`src/rtl/thunderbird_pkg.sv`:
```
// Shared types and helpers for the sequential ThunderBird turn-light controller.
// The state enum is paired with a separate step counter k in the top level.
package thunderbird_pkg;

    localparam int MAX_LAMPS = 64;

    typedef enum logic [2:0] {
        ST_IDLE,
        ST_SEQ_L,
        ST_SEQ_R,
        ST_HAZ_ON,
        ST_HAZ_OFF
    } state_e;

    function automatic int step_width(input int lamps);
        return $clog2(lamps + 1);
    endfunction

    // Low k bits set; k=0 gives an all-zero mask.
    function automatic logic [MAX_LAMPS-1:0] thermo_mask(input int unsigned k);
        logic [MAX_LAMPS-1:0] mask;
        mask = '0;
        for (int unsigned i = 0; i < MAX_LAMPS; i++) begin
            if (i < k) begin
                mask[i] = 1'b1;
            end
        end
        return mask;
    endfunction

endpackage

```
`src/rtl/tick_prescaler.sv`:
```
// Free-running divider producing a one-cycle step strobe every TICK_DIV clocks.
// With TICK_DIV=1 the counter stays at zero and the strobe is permanently high.
module tick_prescaler #(
    parameter int TICK_DIV = 4
) (
    input  logic clk,
    input  logic RESET_n,
    output logic tick
);

    localparam int CW = (TICK_DIV > 1) ? $clog2(TICK_DIV) : 1;

    logic [CW-1:0] cnt_q;
    logic [CW-1:0] cnt_d;

    assign tick = (cnt_q == CW'(TICK_DIV - 1));

    always_comb begin
        cnt_d = tick ? '0 : cnt_q + CW'(1);
    end

    always_ff @(posedge clk) begin
        if (!RESET_n) begin
            cnt_q <= '0;
        end else begin
            cnt_q <= cnt_d;
        end
    end

endmodule

```
`src/rtl/thunderbird_lights_seq.sv`:
```
// Turn/hazard/brake lamp sequencer: the FSM advances only on prescaler steps,
// while the lamp banks are re-decoded every clock so Brake responds at once.
module thunderbird_lights_seq
    import thunderbird_pkg::*;
#(
    parameter int LAMPS    = 3,
    parameter int TICK_DIV = 4
) (
    input  logic             clk,
    input  logic             RESET_n,
    input  logic             TurnLeft,
    input  logic             TurnRight,
    input  logic             Hazard,
    input  logic             Brake,
    output logic [LAMPS-1:0] Left,
    output logic [LAMPS-1:0] Right,
    output logic             Tick
);

    localparam int SW = step_width(LAMPS);

    state_e           state_q, state_d;
    logic [SW-1:0]    k_q, k_d;
    logic [LAMPS-1:0] left_q, left_d;
    logic [LAMPS-1:0] right_q, right_d;
    logic             tick_q;
    logic             tick_int;
    logic             haz;

    tick_prescaler #(
        .TICK_DIV(TICK_DIV)
    ) u_prescaler (
        .clk    (clk),
        .RESET_n(RESET_n),
        .tick   (tick_int)
    );

    // Both turn stalks at once is deliberately treated as a hazard request.
    assign haz = Hazard | (TurnLeft & TurnRight);

    always_comb begin
        state_d = state_q;
        k_d     = k_q;
        if (tick_int) begin
            case (state_q)
                ST_IDLE, ST_HAZ_OFF: begin
                    k_d = '0;
                    if (haz) begin
                        state_d = ST_HAZ_ON;
                    end else if (TurnLeft) begin
                        state_d = ST_SEQ_L;
                        k_d     = SW'(1);
                    end else if (TurnRight) begin
                        state_d = ST_SEQ_R;
                        k_d     = SW'(1);
                    end else begin
                        state_d = ST_IDLE;
                    end
                end
                ST_SEQ_L: begin
                    if (haz) begin
                        state_d = ST_HAZ_ON;
                        k_d     = '0;
                    end else if (!TurnLeft || k_q == SW'(LAMPS)) begin
                        state_d = ST_IDLE;
                        k_d     = '0;
                    end else begin
                        k_d = k_q + SW'(1);
                    end
                end
                ST_SEQ_R: begin
                    if (haz) begin
                        state_d = ST_HAZ_ON;
                        k_d     = '0;
                    end else if (!TurnRight || k_q == SW'(LAMPS)) begin
                        state_d = ST_IDLE;
                        k_d     = '0;
                    end else begin
                        k_d = k_q + SW'(1);
                    end
                end
                ST_HAZ_ON: begin
                    state_d = ST_HAZ_OFF;
                    k_d     = '0;
                end
                default: begin
                    state_d = ST_IDLE;
                    k_d     = '0;
                end
            endcase
        end
    end

    // Decode from next state so lamps change on the same edge as the state.
    always_comb begin
        left_d  = Brake ? '1 : '0;
        right_d = Brake ? '1 : '0;
        case (state_d)
            ST_SEQ_L:  left_d  = LAMPS'(thermo_mask(32'(k_d)));
            ST_SEQ_R:  right_d = LAMPS'(thermo_mask(32'(k_d)));
            ST_HAZ_ON: begin
                left_d  = '1;
                right_d = '1;
            end
            default: ;
        endcase
    end

    always_ff @(posedge clk) begin
        if (!RESET_n) begin
            state_q <= ST_IDLE;
            k_q     <= '0;
            left_q  <= '0;
            right_q <= '0;
            tick_q  <= 1'b0;
        end else begin
            state_q <= state_d;
            k_q     <= k_d;
            left_q  <= left_d;
            right_q <= right_d;
            tick_q  <= tick_int;
        end
    end

    assign Left  = left_q;
    assign Right = right_q;
    assign Tick  = tick_q;

endmodule

```
`config.mk`:
```
export PLATFORM = asap7
export DESIGN_NAME = thunderbird_lights_seq
export DESIGN_NICKNAME = d
export VERILOG_FILES = /design/src/rtl/thunderbird_pkg.sv /design/src/rtl/tick_prescaler.sv /design/src/rtl/thunderbird_lights_seq.sv
export SDC_FILE = /design/constraint.sdc
export NUM_CORES = 1
export LEC_CHECK = 0
export BUFFER_PORTS_ARGS = -buffer_cell BUFx2_ASAP7_75t_R
export CORE_MARGIN = 3
export CORE_UTILIZATION = 58
export CORNER = BC
export DETAILED_ROUTE_END_ITERATION = 8
export PLACE_DENSITY = 0.93
export SLEW_MARGIN = 40
export SYNTH_ARGS = -nofsm -noshare
export SYNTH_HDL_FRONTEND = slang
export SYNTH_SLANG_ARGS = --single-unit
export TNS_END_PERCENT = 50
```
`constraint.sdc`:
```
# times in ps, capacitances in fF
create_clock -name clk -period 260 [get_ports clk]
set_input_delay 0 -clock clk [delete_from_list [all_inputs] [get_ports clk]]
set_output_delay 0 -clock clk [all_outputs]
set_load 10 [all_outputs]
```
Word-level counts from Yosys, hierarchy flattened --
Cells that the tools add are included.
Word-level totals: output and inout bits 7, logic and storage cells 54, flip-flop bits (word level) 14, input bits 6
Operators by class: reduce and logical (&&, ||, !) cells 7, equality and inequality tests 9, add/sub/neg operators 2, mux-type cells 24, bitwise logic cells 3, magnitude comparators 3
Operators by type and width (count):
- $mux W3 | 6
- $mux W2 | 8
- $eq A3 B2 Y1 const B | 4
- $pmux W3 S2 | 2
- $pmux W3 S4 | 1
- $eq A3 B1 Y1 const B | 2
- $mux W1 | 6
- $pmux W2 S3 | 1
- $add A2 B1 Y2 const B | 2
- $eq A2 B2 Y1 const B | 2
- $lt A1 B2 Y1 const A | 2
- $reduce_or A2 Y1 | 2
- $eq A3 B3 Y1 const B | 1
- $logic_not A3 Y1 | 1
- $logic_not A1 Y1 | 2
- $logic_or A1 B1 Y1 | 2
- $lt A2 B2 Y1 const A | 1
- $and A1 B1 Y1 | 1
- $not A1 Y1 | 1
- $or A1 B1 Y1 | 1

Logic depth before layout (Yosys ltp) --
Gate-level depths: netlist of the first run.
word-level depth 9, depth in mapped cells 7, mapped depth without buffers 6

Cells and area by module --
From an unflattened synthesis of the first run, not the netlist that was laid out.
Unflattened totals: cells, all modules 85, area total of the unflattened synthesis 11.008 um2
Modules (own cells, without submodules):
- thunderbird_lights_seq | area each 9.929 um2, instances 1, sequential area each 3.499 um2, cells an instance 79
- tick_prescaler | area each 1.079 um2, instances 1, sequential area each 0.583 um2, cells an instance 6

Least setup slack after synthesis of the first run --
Ideal clock, no wire load.
path type reg-to-reg, start register k_q[0], end register left_q[2] (netlist: Left[2]), stages on the path, launching flop included 7, library setup time 15.0 ps, data required time 245.0 ps, data arrival time 166.5 ps, slack 78.4 ps, path buffers 0, cells stage by stage DFFHQNx1 -> OR2x2 -> AND5x1 -> OR2x2 -> AO221x2 -> AND2x2 -> OA21x2
Between the ends: longest elaborated chain between the ends 9, elaborated cells between the ends (all ways) 21, those cells by class 1 x add/sub; 1 x order compare; 3 x eq/ne; 14 x mux; 2 x reduce/logical
RTL lines:
- from (decl) | line thunderbird_lights_seq.sv:23 | logic [SW-1:0] k_q, k_d;
- from (signal assigned) | line thunderbird_lights_seq.sv:118 | k_q <= k_d;
- parallel branches: the longest is 8 deep, another holds $add A2 B1 Y2
- $pmux W3 S2 * | line thunderbird_lights_seq.sv:98 | case (state_d)
- to (signal assigned) | line thunderbird_lights_seq.sv:119 | left_q <= left_d;
- to (decl) | line thunderbird_lights_seq.sv:24 | logic [LAMPS-1:0] left_q, left_d;
Mark *: on every way between the ends. A chain may end at the register's enable or synchronous reset.

Final worst setup path of the first run --
start register state_q[1], end register left_q[2] (netlist: Left[2])
Between the ends: longest elaborated chain between the ends 7, elaborated cells between the ends (all ways) 19, those cells by class 1 x order compare; 6 x eq/ne; 10 x mux; 2 x reduce/logical
RTL lines:
- from (decl) | line thunderbird_lights_seq.sv:22 | state_e state_q, state_d;
- from (signal assigned) | line thunderbird_lights_seq.sv:117 | state_q <= state_d;
- $eq A3 B3 Y1 / $logic_not A3 Y1 (equally long branches) | line thunderbird_lights_seq.sv:45 | case (state_q)
- $reduce_or A2 Y1 | line thunderbird_lights_seq.sv:45
- $pmux W2 S3 | line thunderbird_lights_seq.sv:45
- $mux W2 | line thunderbird_lights_seq.sv:44 | if (tick_int) begin
- $lt A2 B2 Y1 | line thunderbird_pkg.sv:24 | if (i < k) begin
- $mux W1 | line thunderbird_pkg.sv:24
- $pmux W3 S2 * | line thunderbird_lights_seq.sv:98
Mark *: on every way between the ends. The rest lies on a longest branch, timed or not.

==> impl_metrics.env, run 1 <==
export IMPL_seq_area_frac_synth=0.3949
export IMPL_synth_cell_types=21
export IMPL_setup_violations=0
export IMPL_wl_per_cell_um=1.463
export IMPL_vias=660
export IMPL_vias_per_cell=5.455
export IMPL_num_nets_final=101
export IMPL_area_growth_pct=17.07
export IMPL_clk_pin_slew_ps=17
export IMPL_synth_common_cells="DFFHQNx1, INVx1, OA21x2, AND2x2, OR2x2"
export IMPL_cp_cell_sequence="OA211x2, OR2x4, OA31x2, NAND2x2, OR2x2, OA21x2"
export IMPL_yosys_area_share_simple=0.2652
export IMPL_cts_sinks=14
export IMPL_fmax_ghz=5.377
export IMPL_synth_top_flop_cell="DFFHQNx1"
export IMPL_grt_ovfl_total=0
export IMPL_async_reset_ff_frac=0
export IMPL_critPathArrivalTime_ps=211
export IMPL_syn_num_nets=84
export IMPL_grt_pass1_wl_um=286
export IMPL_yosys_area_share_adder=0
export IMPL_synthTopCellsByArea="DFFHQNx1, OA21x2, AND2x2"
export IMPL_p_sw_mw=0.05579
export IMPL_rsz0062_at_grt="false"
export IMPL_fp_dieW_um=10.22
export IMPL_coreArea_um2=15.72
export IMPL_dp_cells=116
export IMPL_endpoint_kind="register"
export IMPL_synth_xor_area_frac=0.03103
export IMPL_h_tree_depth=1
export IMPL_synth_seq_cells=14
export IMPL_hold_ws_ps=1.740
export IMPL_netlist_area_um2=10.34
export IMPL_cts_tree="done"
export IMPL_seqCellArea_um2=4.082
export IMPL_routed_wl_um=177
export IMPL_clk_latency_ps=30
export IMPL_clkPwrFrac=0.217
export IMPL_cts_max_path_buffers=2
export IMPL_slowest_delay_ps=54
export IMPL_p_comb_frac=0.274
export IMPL_hold_path_class="in -> reg"
export IMPL_powerDensity_nw_per_um2=14980
export IMPL_clock_root_buffer="BUFx2"
export IMPL_synth_top_area_share=0.3949
export IMPL_post_dp_hpwl_um=145.8
export IMPL_drtIter0Drc=41
export IMPL_drc_errors=0
export IMPL_synth_comb_area_leader="simple AND/OR/NAND/NOR gates"
export IMPL_netSwitchingFraction=0.3078
export IMPL_diodes=0
export IMPL_finClkSkew_ps=2.169
export IMPL_tns_ps=0
export IMPL_hold_start="RESET_n"
export IMPL_critPathMaxFanout=8
export IMPL_syn_area_per_cell_um2=0.1325
export IMPL_final_layout_size_suffix_gt1_frac=0.5591
export IMPL_rows=14
export IMPL_cpMaxStageDelayCell="DFFHQNx1"
export IMPL_grt_usage=0.02249
export IMPL_r2r_start="state_q[1]"
export IMPL_netlist_instances=78
export IMPL_numCtsBuffers=3
export IMPL_min_period_over_period=0.7153
export IMPL_fp_dieArea_um2=104.5
export IMPL_worst_pin_slew_ps=46.23
export IMPL_ir_drop_mv=3.503
export IMPL_instances_no_fill=121
export IMPL_first_global_vias=617
export IMPL_leakagePower_nw=7.571
export IMPL_firstDrtPassIters=2
export IMPL_yosysMostFrequentCell="DFFHQNx1"
export IMPL_fillers=88
export IMPL_min_period_ps=186.0
export IMPL_gp_congestion=0.4988
export IMPL_synth_compound_area_share=0.2257
export IMPL_synth_warnings=1
export IMPL_synth_top_cell_by_area="DFFHQNx1"
export IMPL_num_io_pins=13
export IMPL_place_area_um2=11.74
export IMPL_final_area_um2=12.10
export IMPL_postRouteAntennaNets=0
export IMPL_path_class="reg -> reg"
export IMPL_outcome="complete, no violations"
export IMPL_grt_max_degree=9
export IMPL_relSlewSlack=0.8555
export IMPL_p_int_mw=0.1255
export IMPL_final_max_slew_violation_count=0
export IMPL_start_util=0.6577
export IMPL_fp_dieH_um=10.22
export IMPL_multiInputGateArea_um2=5.395
export IMPL_crit_path_start_kind="register"
export IMPL_port_buffers=12
export IMPL_drv_cap=0
export IMPL_required_ps=285
export IMPL_cp_startpoint="state_q[1]"
export IMPL_p_seq_frac=0.509
export IMPL_finalHoldViolCount=0
placed cells by master, fill, tap and decap left out, drive strengths merged, types with 2 or more instances in the layout:
cell type / synthesis / layout
AND2: 8 / 8
AND3: 2 / 2
AND5: 2 / 2
AOI21: 3 / 3
BUF: 2 / 17
DFFHQN: 14 / 14
INV: 13 / 13
NAND2: 4 / 4
NOR2: 2 / 2
OA21: 9 / 9
OA211: 3 / 3
OA31: 2 / 2
OR2: 8 / 8
logic make-up (layout without fill, tap and decap cells):
group	after synthesis	count (layout)
buffers and inverters	15	30
and+or+nand+nor	28	28
DFF	14	14
AOI/OAI and AO/OA	19	19
xor gates and xnor gates	2	2
what timing repair did:
action,CTS,global route
endpoints found under the hold margin,11,0
hold buffers,2,0
setup buffers,0,0
gates resized for setup,0,0
layer usage:
metal  track usage  vias to the layer above  wire (um)
M3         0.04000                       29         80
M6               0                        0          0
M5        0.009163                        0          7
M1               -                      286          -
M4         0.01897                        8         22
M2         0.04288                      337         67
M7               0                        -          0
flip-flops by register name, indices dropped and copies added, names as in the netlist:
| register | count |
|---|---|
| Right | 3 |
| Left | 3 |
| u_prescaler.cnt_q | 2 |
| k_q | 2 |
| Tick | 1 |
| state_q | 3 |
final cells by class:
cell class / instances / area share
multi-input combinational: 49 / 0.4458
sequential: 14 / 0.3373
timing repair buffer: 14 / 0.08434
tap: 28 / 0.06747
inverter: 13 / 0.04699
clock buffer: 3 / 0.01807
path summary, 6_finish.rpt:
check	endpoint	slack, ps	depth (start not counted)
worst max-delay path	Left[2]	74	6
worst min-delay path	u_prescaler.cnt_q[0]	2	3
worst max register to register	Left[2]	74	6
worst min register to register	u_prescaler.cnt_q[0]	51	1
power by group through the flow:
stage                     combinational (mW)  clock (mW)  sequential [mW]
after global placement                0.0486           0           0.0949
after CTS                             0.0500      0.0400           0.0923
after detailed placement              0.0493           0           0.0951
final                                 0.0496      0.0394           0.0923
after global routing                  0.0516      0.0432           0.0925
after floorplan                       0.0421           0           0.0941
worst max-delay path: cells and delay by family (launching register included):
| family | cells | cell delay (ps) |
|---|---|---|
| AO/OA/AOI/OAI | 3 | 75 |
| flip-flops | 1 | 54 |
| AND/OR/NAND/NOR | 3 | 50 |
metrics by stage:
step / setup WS [ps] / power, mW / util
after floorplan: 78.44 / 0.1362 / -
after global placement: 71.49 / 0.1436 / 0.7468
after detailed placement: 71.27 / 0.1443 / 0.7468
after CTS: 75.64 / 0.1823 / 0.7699
after global routing: 71.21 / 0.1872 / 0.7699
final: 74.03 / 0.1813 / 0.7699
Power figures use the tool's default switching activity.
==> inputs of run 2 (changes only) <==
--- a/config.mk
+++ b/config.mk
@@ -7,10 +7,10 @@
 export LEC_CHECK = 0
 export BUFFER_PORTS_ARGS = -buffer_cell BUFx2_ASAP7_75t_R
 export CORE_MARGIN = 3
-export CORE_UTILIZATION = 58
+export CORE_UTILIZATION = 49
 export CORNER = BC
 export DETAILED_ROUTE_END_ITERATION = 8
-export PLACE_DENSITY = 0.93
+export PLACE_DENSITY = 0.85
 export SLEW_MARGIN = 40
 export SYNTH_ARGS = -nofsm -noshare
 export SYNTH_HDL_FRONTEND = slang
==> constraint.sdc (replaced) <==
# times in ps, capacitances in fF
create_clock -name clk -period 150 [get_ports clk]
set_input_delay 0 -clock clk [delete_from_list [all_inputs] [get_ports clk]]
set_output_delay 0 -clock clk [all_outputs]
set_load 10 [all_outputs]
==> run 2 against run 1 <==
- the flow now finishes with violations (negative setup slack)
- routed wire length increased by 2.3%
- sequential power rose by 71%
- count of clock-buffer cells in the layout increased by 1
- sequential cell count is the same
==> impl_metrics.env, run 2 (synthesis results as in run 1) <==
export IMPL_grt_ovfl_total=0
export IMPL_area_growth_pct=35.97
export IMPL_setup_violations=9
export IMPL_routed_wl_um=181
export IMPL_critPathMaxFanout=6
export IMPL_start_util=0.5275
export IMPL_cts_sinks=14
export IMPL_num_nets_final=115
export IMPL_required_ps=174
export IMPL_relSlewSlack=0.8892
export IMPL_pre_cts_ws_ps=-32.18
export IMPL_endpoint_kind="register"
export IMPL_final_layout_size_suffix_gt1_frac=0.6574
export IMPL_utilization=0.7173
export IMPL_fp_dieH_um=10.59
export IMPL_diodes=0
export IMPL_path_class="reg -> reg"
export IMPL_hold_path_class="in -> reg"
export IMPL_fp_dieArea_um2=112.2
export IMPL_min_period_over_period=1.165
export IMPL_fmax_ghz=5.724
export IMPL_cts_tree="done"
export IMPL_rsz0062_at_grt="true"
export IMPL_grt_usage=0.02143
export IMPL_h_tree_depth=1
export IMPL_fp_dieW_um=10.59
export IMPL_final_area_um2=14.06
export IMPL_finalHoldViolCount=0
export IMPL_first_global_vias=712
export IMPL_drtIter0Drc=20
export IMPL_outcome="finished with violations"
export IMPL_gp_congestion=0.4648
export IMPL_failed_checks="negative setup slack"
export IMPL_drc_errors=0
export IMPL_crit_path_start_kind="register"
export IMPL_vias_per_cell=5.007
export IMPL_grt_max_degree=9
export IMPL_post_dp_hpwl_um=155.5
export IMPL_final_common_cell="BUFx2"
export IMPL_firstDrtPassIters=2
export IMPL_clock_root_buffer="BUFx2"
export IMPL_vias=701
export IMPL_coreArea_um2=19.60
export IMPL_grt_pass1_wl_um=300
export IMPL_cts_max_path_buffers=2
export IMPL_clk_latency_ps=31
export IMPL_postRouteAntennaNets=0
export IMPL_finClkSkew_ps=1.923
export IMPL_min_period_ps=174.7
export IMPL_ir_drop_mv=8.575
export IMPL_num_io_pins=13
export IMPL_fillers=96
export IMPL_drv_cap=0
export IMPL_fin_ws_ps=-24.69
export IMPL_powerDensity_nw_per_um2=24690
export IMPL_wl_per_cell_um=1.293
export IMPL_layout_common_cells="BUFx2, BUFx3, INVx1"
export IMPL_leakagePower_nw=9.784
export IMPL_rows=16
export IMPL_critPathArrivalTime_ps=198
export IMPL_worst_pin_slew_ps=35.45
export IMPL_final_max_slew_violation_count=0
export IMPL_port_buffers=12
export IMPL_place_area_um2=13.24
export IMPL_clk_pin_slew_ps=19
export IMPL_hold_ws_ps=1.726
export IMPL_numCtsBuffers=3
-- run 2: power by group --
part | total [mW] | internal, mW | leakage [nW] | switching [mW]
Sequential | 0.158 | 0.153 | 2.35 | 0.00486
Clock | 0.0884 | 0.0430 | 0.217 | 0.0454
Combinational | 0.101 | 0.0471 | 7.22 | 0.0535
-- run 2: critical path, cell delays in order (launching register included) --
cell	delay, ps
DFFHQNx2	52
OA211x2	34
OR2x6	19
OA31x2	20
NAND2x2	10
OR2x2	17
OA21x2	15
-- run 2: per-stage QoR --
step,power (mW),std cells,TNS [ps]
global placement,0.2586,131,-194.0
detailed placement,0.2600,131,-214.9
floorplan,0.2384,78,-173.7
global route,0.3574,140,-211.1
finish,0.3470,140,-173.7
CTS,0.3498,140,-172.5
-- run 2: worst paths after layout --
check	slack (ps)	end	cells after the start	start
min reg2reg	54	u_prescaler.cnt_q[0]	2	u_prescaler.cnt_q[0]
max reg2reg	-25	Left[1]	6	state_q[0]
max	-25	Left[1]	6	state_q[0]
min	2	u_prescaler.cnt_q[0]	3	RESET_n
-- run 2: layer usage --
metal	vias to the layer above	routed length, um	global-route usage
M7	-	0	0
M6	0	0	0
M5	0	10	0.01157
M4	9	22	0.01649
M3	23	81	0.04109
M2	354	66	0.03656
M1	315	-	-
-- run 2: area by class of cell --
type / instances / area [um^2] / area share
Timing Repair Buffer: 28 / 2.245 / 0.1598
Tap cell: 32 / 0.9331 / 0.06639
Inverter: 13 / 0.5686 / 0.04046
Clock buffer: 4 / 0.3353 / 0.02386
Sequential cell: 14 / 4.112 / 0.2925
Multi-Input combinational cell: 49 / 5.861 / 0.4170
-- run 2: what timing repair did --
| action | 4_1_cts | 5_1_grt |
|---|---|---|
| endpoints found under the hold margin | 14 | 0 |
| gates resized for setup | 2 | 0 |
| pin swaps | 13 | 5 |
| hold buffers | 2 | 0 |
| endpoints found under the setup margin | 8 | 9 |
| setup buffers | 3 | 0 |
